===== config.mk =====
export PLATFORM = ihp-sg13g2
export DESIGN_NAME = operand_stack
export DESIGN_NICKNAME = d
export VERILOG_FILES = /design/src/rtl/operand_stack.sv
export SDC_FILE = /design/constraint.sdc
export NUM_CORES = 1
export LEC_CHECK = 0
export ABC_CLOCK_PERIOD_IN_PS = 2000
export BUFFER_PORTS_ARGS = -buffer_cell sg13g2_buf_2
export CELL_PAD_IN_SITES_DETAIL_PLACEMENT = 1
export CELL_PAD_IN_SITES_GLOBAL_PLACEMENT = 1
export CORE_MARGIN = 17
export CORE_UTILIZATION = 49
export CTS_BUF_LIST = sg13g2_buf_16
export CTS_CLUSTER_DIAMETER = 200
export DETAILED_ROUTE_END_ITERATION = 16
export HOLD_SLACK_MARGIN = 0.1
export PLACE_DENSITY_LB_ADDON = 0.1
export SLEW_MARGIN = 20
export SYNTH_ARGS = -nofsm -noshare
export SYNTH_HDL_FRONTEND = slang
export SYNTH_SLANG_ARGS = --single-unit

===== constraint.sdc =====
create_clock -name clk -period 2 [get_ports clk]
set_input_delay 0.2 -clock clk [delete_from_list [all_inputs] [get_ports clk]]
set_output_delay 0.2 -clock clk [all_outputs]
set_load 0.05 [all_outputs]

===== src/rtl/operand_stack.sv =====
// ---------------------------------------------------------------------------
// operand_stack
//   Hardware operand stack feeding the ALU of the stack-machine datapath.
//   The top two entries are presented combinationally as ALU operands
//   (opnd_a = NOS, opnd_b = TOS), so an arithmetic command can write the
//   ALU result back in the same cycle it is issued.
//
// Ports
//   clk, rst      : rising-edge clock, asynchronous active-high reset
//   cmd_valid/cmd : one command per cycle (NOP/PUSH/POP/BIN/UNI/DUP)
//   push_data     : operand for PUSH
//   alu_result    : ALU output, written back on BIN/UNI
//   opnd_a/opnd_b : NOS/TOS to the ALU, zero when that entry does not exist
//   pop_data      : value removed by the last successful POP (held)
//   pop_valid     : one-cycle pulse after each successful POP
//   count/empty/full : occupancy status
//   err/err_code  : sticky error flag and first error code since last clear
//   err_clr       : clears err/err_code unless a new error occurs that cycle
// ---------------------------------------------------------------------------
module operand_stack #(
   parameter int WIDTH = 8,
   parameter int DEPTH = 8
) (
   input  logic                     clk,
   input  logic                     rst,
   input  logic                     cmd_valid,
   input  logic [2:0]               cmd,
   input  logic [WIDTH-1:0]         push_data,
   input  logic [WIDTH-1:0]         alu_result,
   output logic [WIDTH-1:0]         opnd_a,
   output logic [WIDTH-1:0]         opnd_b,
   output logic [WIDTH-1:0]         pop_data,
   output logic                     pop_valid,
   output logic [$clog2(DEPTH):0]   count,
   output logic                     empty,
   output logic                     full,
   output logic                     err,
   output logic [1:0]               err_code,
   input  logic                     err_clr
);

   localparam int AW = $clog2(DEPTH);
   localparam int CW = AW + 1;

   localparam logic [CW-1:0] C_ZERO  = {CW{1'b0}};
   localparam logic [CW-1:0] C_ONE   = {{(CW-1){1'b0}}, 1'b1};
   localparam logic [CW-1:0] C_TWO   = C_ONE + C_ONE;
   localparam logic [CW-1:0] C_DEPTH = CW'(DEPTH);

   localparam logic [2:0] CMD_NOP  = 3'b000;
   localparam logic [2:0] CMD_PUSH = 3'b001;
   localparam logic [2:0] CMD_POP  = 3'b010;
   localparam logic [2:0] CMD_BIN  = 3'b011;
   localparam logic [2:0] CMD_UNI  = 3'b100;
   localparam logic [2:0] CMD_DUP  = 3'b101;

   localparam logic [1:0] ERR_NONE  = 2'b00;
   localparam logic [1:0] ERR_OVER  = 2'b01;
   localparam logic [1:0] ERR_UNDER = 2'b10;
   localparam logic [1:0] ERR_RSVD  = 2'b11;

   logic [WIDTH-1:0] r_mem [DEPTH];
   logic [CW-1:0]    r_count;
   logic [WIDTH-1:0] r_pop_data;
   logic             r_pop_valid;
   logic             r_err;
   logic [1:0]       r_err_code;

   logic [CW-1:0]    w_tos_full;
   logic [CW-1:0]    w_nos_full;
   logic [AW-1:0]    w_sp_idx;
   logic [AW-1:0]    w_tos_idx;
   logic [AW-1:0]    w_nos_idx;
   logic [WIDTH-1:0] w_tos;
   logic [WIDTH-1:0] w_nos;
   logic             w_empty;
   logic             w_full;
   logic             w_ge2;

   logic             w_wr_en;
   logic [AW-1:0]    w_wr_idx;
   logic [WIDTH-1:0] w_wr_data;
   logic [CW-1:0]    w_count_nxt;
   logic             w_pop_ok;
   logic             w_err_new;
   logic [1:0]       w_err_code_new;

   // Pointer arithmetic: sp equals count; the index wraps only in cases
   // where the corresponding command is rejected, so no slot is corrupted.
   assign w_tos_full = r_count - C_ONE;
   assign w_nos_full = r_count - C_TWO;
   assign w_sp_idx   = r_count[AW-1:0];
   assign w_tos_idx  = w_tos_full[AW-1:0];
   assign w_nos_idx  = w_nos_full[AW-1:0];
   assign w_tos      = r_mem[w_tos_idx];
   assign w_nos      = r_mem[w_nos_idx];

   assign w_empty = (r_count == C_ZERO);
   assign w_full  = (r_count == C_DEPTH);
   assign w_ge2   = (r_count >= C_TWO);

   // Operands are gated by occupancy so stale memory never reaches the ALU.
   assign opnd_a    = w_ge2   ? w_nos : {WIDTH{1'b0}};
   assign opnd_b    = w_empty ? {WIDTH{1'b0}} : w_tos;
   assign count     = r_count;
   assign empty     = w_empty;
   assign full      = w_full;
   assign pop_data  = r_pop_data;
   assign pop_valid = r_pop_valid;
   assign err       = r_err;
   assign err_code  = r_err_code;

   // Command decode: legality check, memory write request and next count.
   always_comb begin
      w_wr_en        = 1'b0;
      w_wr_idx       = w_sp_idx;
      w_wr_data      = push_data;
      w_count_nxt    = r_count;
      w_pop_ok       = 1'b0;
      w_err_new      = 1'b0;
      w_err_code_new = ERR_NONE;
      if (cmd_valid) begin
         case (cmd)
            CMD_NOP: begin
               w_count_nxt = r_count;
            end
            CMD_PUSH: begin
               if (w_full) begin
                  w_err_new      = 1'b1;
                  w_err_code_new = ERR_OVER;
               end else begin
                  w_wr_en     = 1'b1;
                  w_wr_idx    = w_sp_idx;
                  w_wr_data   = push_data;
                  w_count_nxt = r_count + C_ONE;
               end
            end
            CMD_POP: begin
               if (w_empty) begin
                  w_err_new      = 1'b1;
                  w_err_code_new = ERR_UNDER;
               end else begin
                  w_pop_ok    = 1'b1;
                  w_count_nxt = r_count - C_ONE;
               end
            end
            CMD_BIN: begin
               // Result of NOS op TOS replaces NOS; TOS is discarded.
               if (!w_ge2) begin
                  w_err_new      = 1'b1;
                  w_err_code_new = ERR_UNDER;
               end else begin
                  w_wr_en     = 1'b1;
                  w_wr_idx    = w_nos_idx;
                  w_wr_data   = alu_result;
                  w_count_nxt = r_count - C_ONE;
               end
            end
            CMD_UNI: begin
               if (w_empty) begin
                  w_err_new      = 1'b1;
                  w_err_code_new = ERR_UNDER;
               end else begin
                  w_wr_en   = 1'b1;
                  w_wr_idx  = w_tos_idx;
                  w_wr_data = alu_result;
               end
            end
            CMD_DUP: begin
               if (w_full) begin
                  w_err_new      = 1'b1;
                  w_err_code_new = ERR_OVER;
               end else begin
                  w_wr_en     = 1'b1;
                  w_wr_idx    = w_sp_idx;
                  w_wr_data   = w_tos;
                  w_count_nxt = r_count + C_ONE;
               end
            end
            default: begin
               w_err_new      = 1'b1;
               w_err_code_new = ERR_RSVD;
            end
         endcase
      end else begin
         w_count_nxt = r_count;
      end
   end

   // Stack storage; contents are don't-care after reset because every read
   // is gated by count.
   always_ff @(posedge clk) begin
      if (w_wr_en) begin
         r_mem[w_wr_idx] <= w_wr_data;
      end
   end

   // Occupancy, pop result and pop strobe.
   always_ff @(posedge clk or posedge rst) begin
      if (rst) begin
         r_count     <= C_ZERO;
         r_pop_data  <= {WIDTH{1'b0}};
         r_pop_valid <= 1'b0;
      end else begin
         r_count     <= w_count_nxt;
         r_pop_valid <= w_pop_ok;
         if (w_pop_ok) begin
            r_pop_data <= w_tos;
         end
      end
   end

   // Sticky error: the first code wins unless err_clr coincides with a new
   // error, in which case the new code replaces the cleared one.
   always_ff @(posedge clk or posedge rst) begin
      if (rst) begin
         r_err      <= 1'b0;
         r_err_code <= ERR_NONE;
      end else if (w_err_new) begin
         r_err <= 1'b1;
         if (!r_err || err_clr) begin
            r_err_code <= w_err_code_new;
         end
      end else if (err_clr) begin
         r_err      <= 1'b0;
         r_err_code <= ERR_NONE;
      end
   end

endmodule


==> impl_results.md <==
- Fin crit share: 93.7%
- Most common cell after layout, fill and taps aside: mux2_1
- Leak: 435 nW
- Cells on worst reg2reg path: 7
- Global Route Usage Sum: 9.60%
- H-tree depth: 4
- Root buf cell: buf_16
- Core Box Area: ~0.017 sq mm
- Failing checks: max-fanout violations
- Critical path data required time: between 1500 and 2000 ps
- Initial antenna violation count: 0
- Via count of the first global-routing pass: 4049
- IO Port Bufs: 56
- Clock Tree Buf Depth: 2
- Pwr dens: 893 mW/mm^2
- CTS tree: built
- Post-route ant nets: 0
- Hold Path End: err_code[0]$_DFFE_PP0P_
- Share of cells above drive strength 1: 16.9%
- Crit path buffers/inverters: 6
- Levels on crit path: 11
- VDD IR max: 0.00671 V
- Footprint of the multi-input gates: 0.00427 sq mm
- Die Wd: ~170 um
- Final WL: 19700 um
- Skew final: 8.48 ps
- R2R setup slack: 130 ps
- Final Hold Violating Endpoints: 0
- DR pass1 iterations: 4
- Syn avg cell area: slightly below 20 sq um
- Most frequent cells in the layout: 84 x mux2_1, 79 x dfrbpq_1, 68 x buf_2
- Number of synthesized register bits: 80
- Clock Latency Late Sink: 220 ps
- Slew Viols, Final: 0
- GRT Residual Overflow: 0
- Startpoint Class: flop
- Crit path kind: flop to output pin
- Seq/Total Area, Yosys: roughly 45%
- Run status: finished with violations
- Synthesized cell area: roughly 0.0088 sq mm
- CP cell instances: buf_8, buf_1, buf_4, buf_4, buf_1, nand2b_1, a21oi_1, or2_1, a22oi_1, o21ai_1, buf_2
- Crit path time final: 1870 ps
- Synth-to-Final Area Change: 19.4%
- N_taps: 0
- Worst-path fanout max: 8
- Clk sinks: 80
- Dpl hpwl: about 15000 um
- Die ar.: 0.0282 sq mm
- Cells after DPL: 570
- Initial core utilization: 51.3%
- Post-Layout Cell Count: 590
- First-pass GRT wire length: 29800 um
- Final instance area: 0.0105 sq mm
- Actual slew at the worst max-slew pin: around 550 ps
- Slew HR: 78.1%
- CP max-delay cell: dfrbpq_2
- Starting DRC count in detailed routing: 214
- I/O pin count: 57
- Max_cap viols: 0
- Total CTS buffers: 17
- Vias/cell: between 6 and 7
- Pwr Total: 9.38 mW
- Drt wl/cell: roughly 33 um
- Placed inst area: 0.00964 sq mm
- Arrival time worst endpoint: 1670 ps
- FF/Latch Area: between 0.003 and 0.004 sq mm
- F_max: 0.534 GHz
- # fillers: around 1000
- Hold WC Path Type: input pin to flop
- DRC viols: 0
- Ant diodes: 0
- Cells after Synth: 444
- RR Startpoint: count[2]$_DFFE_PP0P_
- Die Y-Extent: 168 um
- Hold Path Cell Cnt: 4
- Delay-heaviest family, CP: buffers and inverters
- Number of warning messages in the yosys log: 1
- Clk slew on worst S/H paths: approximately 20 ps
- Placer Congestion: 0.484
- Nature of the critical path endpoint: output pin
- Largest net degree at the start of global routing: 17
- Worst hold start: err_clr
- Setup violations, final: 0
- Nets: 615
- Synth cell types: 37
- Setup TNS after final layout: 0 ps
- Max-fanout violation count: 1
- Rows: 34
- End of the worst register-to-register path: r_mem[7][4]$_DFFE_PP_
- Vias: 3843
- CP peak stage delay: ~220 ps
[routing by layer]
layer | wire length (um) | vias up | global-route usage (%)
Metal1 | - | 1908 | -
Metal5 | 32 | - | 0
Metal3 | 8860 | 87 | 14.9
Metal2 | 10200 | 1846 | 24.6
Metal4 | 525 | 2 | 0
[worst max-delay path by stage]
stage | slack [ps] | end | from
after global placement | 50 | r_mem[0][2]$_DFFE_PP_ | count[2]$_DFFE_PP0P_
after global routing | -9 | r_mem[2][1]$_DFFE_PP_ | count[2]$_DFFE_PP0P_
after detailed placement | -3 | r_mem[7][3]$_DFFE_PP_ | count[0]$_DFFE_PP0P_
after floorplan | 200 | opnd_a[3] | count[1]$_DFFE_PP0P_
final | 130 | opnd_a[7] | count[0]$_DFFE_PP0P_
after CTS | 8 | opnd_a[4] | count[0]$_DFFE_PP0P_
[area by class of cell]
type	count	area share, %
Multi-Input combinational cell	303	40.6
Sequential cell	80	37.3
Timing Repair Buffer	111	9.42
Clock buffer	17	7.34
Tie cell	64	4.42
Inverter	15	0.829
[worst register-to-register path, delay by kind of cell (launching register included)]
family                 cells  stage delay (ps)
AO/OA/AOI/OAI              3              420
buffers and inverters      1              170
multiplexers               1              250
AND/OR/NAND/NOR            2              640
flip-flops                 1              260
[report_power, final]
part | total (mW) | switching [mW] | internal (mW)
logic | 4.07 | 2.25 | 1.82
clock network | 1.75 | 0.528 | 1.22
registers | 3.55 | 0.373 | 3.18
total | 9.38 | 3.15 | 6.23
[registers in the layout, summed over array words and instances (netlist names)]
register / flops
r_mem: 64
pop_data: 8
count: 4
err_code: 2
err: 1
pop_valid: 1
[what timing repair did]
item | 4_1_cts | 5_1_grt
hold buffers | 0 | 0
setup buffers | 0 | 3
pin swaps | 0 | 2
setup endpoints to repair | 12 | 63
resized for setup | 3 | 11
[cells in the mapped netlist (all sizes together)]
master | number | area [sq um]
mux2 | 84 | 1520
dfrbpq | 80 | 3920
buf | 45 | 515
o21ai | 30 | 272
a21oi | 25 | 232
nand2 | 25 | 185
mux4 | 23 | 876
a22oi | 16 | 174
nand2b | 16 | 145
nor2 | 16 | 116
inv | 15 | 87.1
and2 | 14 | 131
nor2b | 10 | 94.3
nand3 | 7 | 63.5
or2 | 6 | 54.4
a21o | 5 | 63.5
nor3 | 4 | 43.5
xnor2 | 4 | 58.1
a221oi | 3 | 43.5
and4 | 3 | 43.5
nand3b | 3 | 38.1
nand4 | 3 | 32.7
nor4 | 2 | 21.8
and3 | 1 | 12.7
or3 | 1 | 12.7
or4 | 1 | 14.5
tiehi | 1 | 7.26
xor2 | 1 | 14.5
[stage by stage]
stage               hold slack [ps]  setup WS (ps)  util [%]
finish                          199            126      61.2
global route                    172          -8.65      61.2
CTS                             193           8.42      60.7
detailed placement              278          -2.80      56.2
global placement                272           50.3      56.2
floorplan                       307            198         -
[cells by family after synthesis]
group           share of synthesized area [%]
simple gates                             11.5
mux                                      27.3
buf+inv                                  6.85
xor+xnor                                0.825
compound gates                           8.93
flops                                    44.6
other cells                            0.0825
Power figures use the tool's default switching activity.
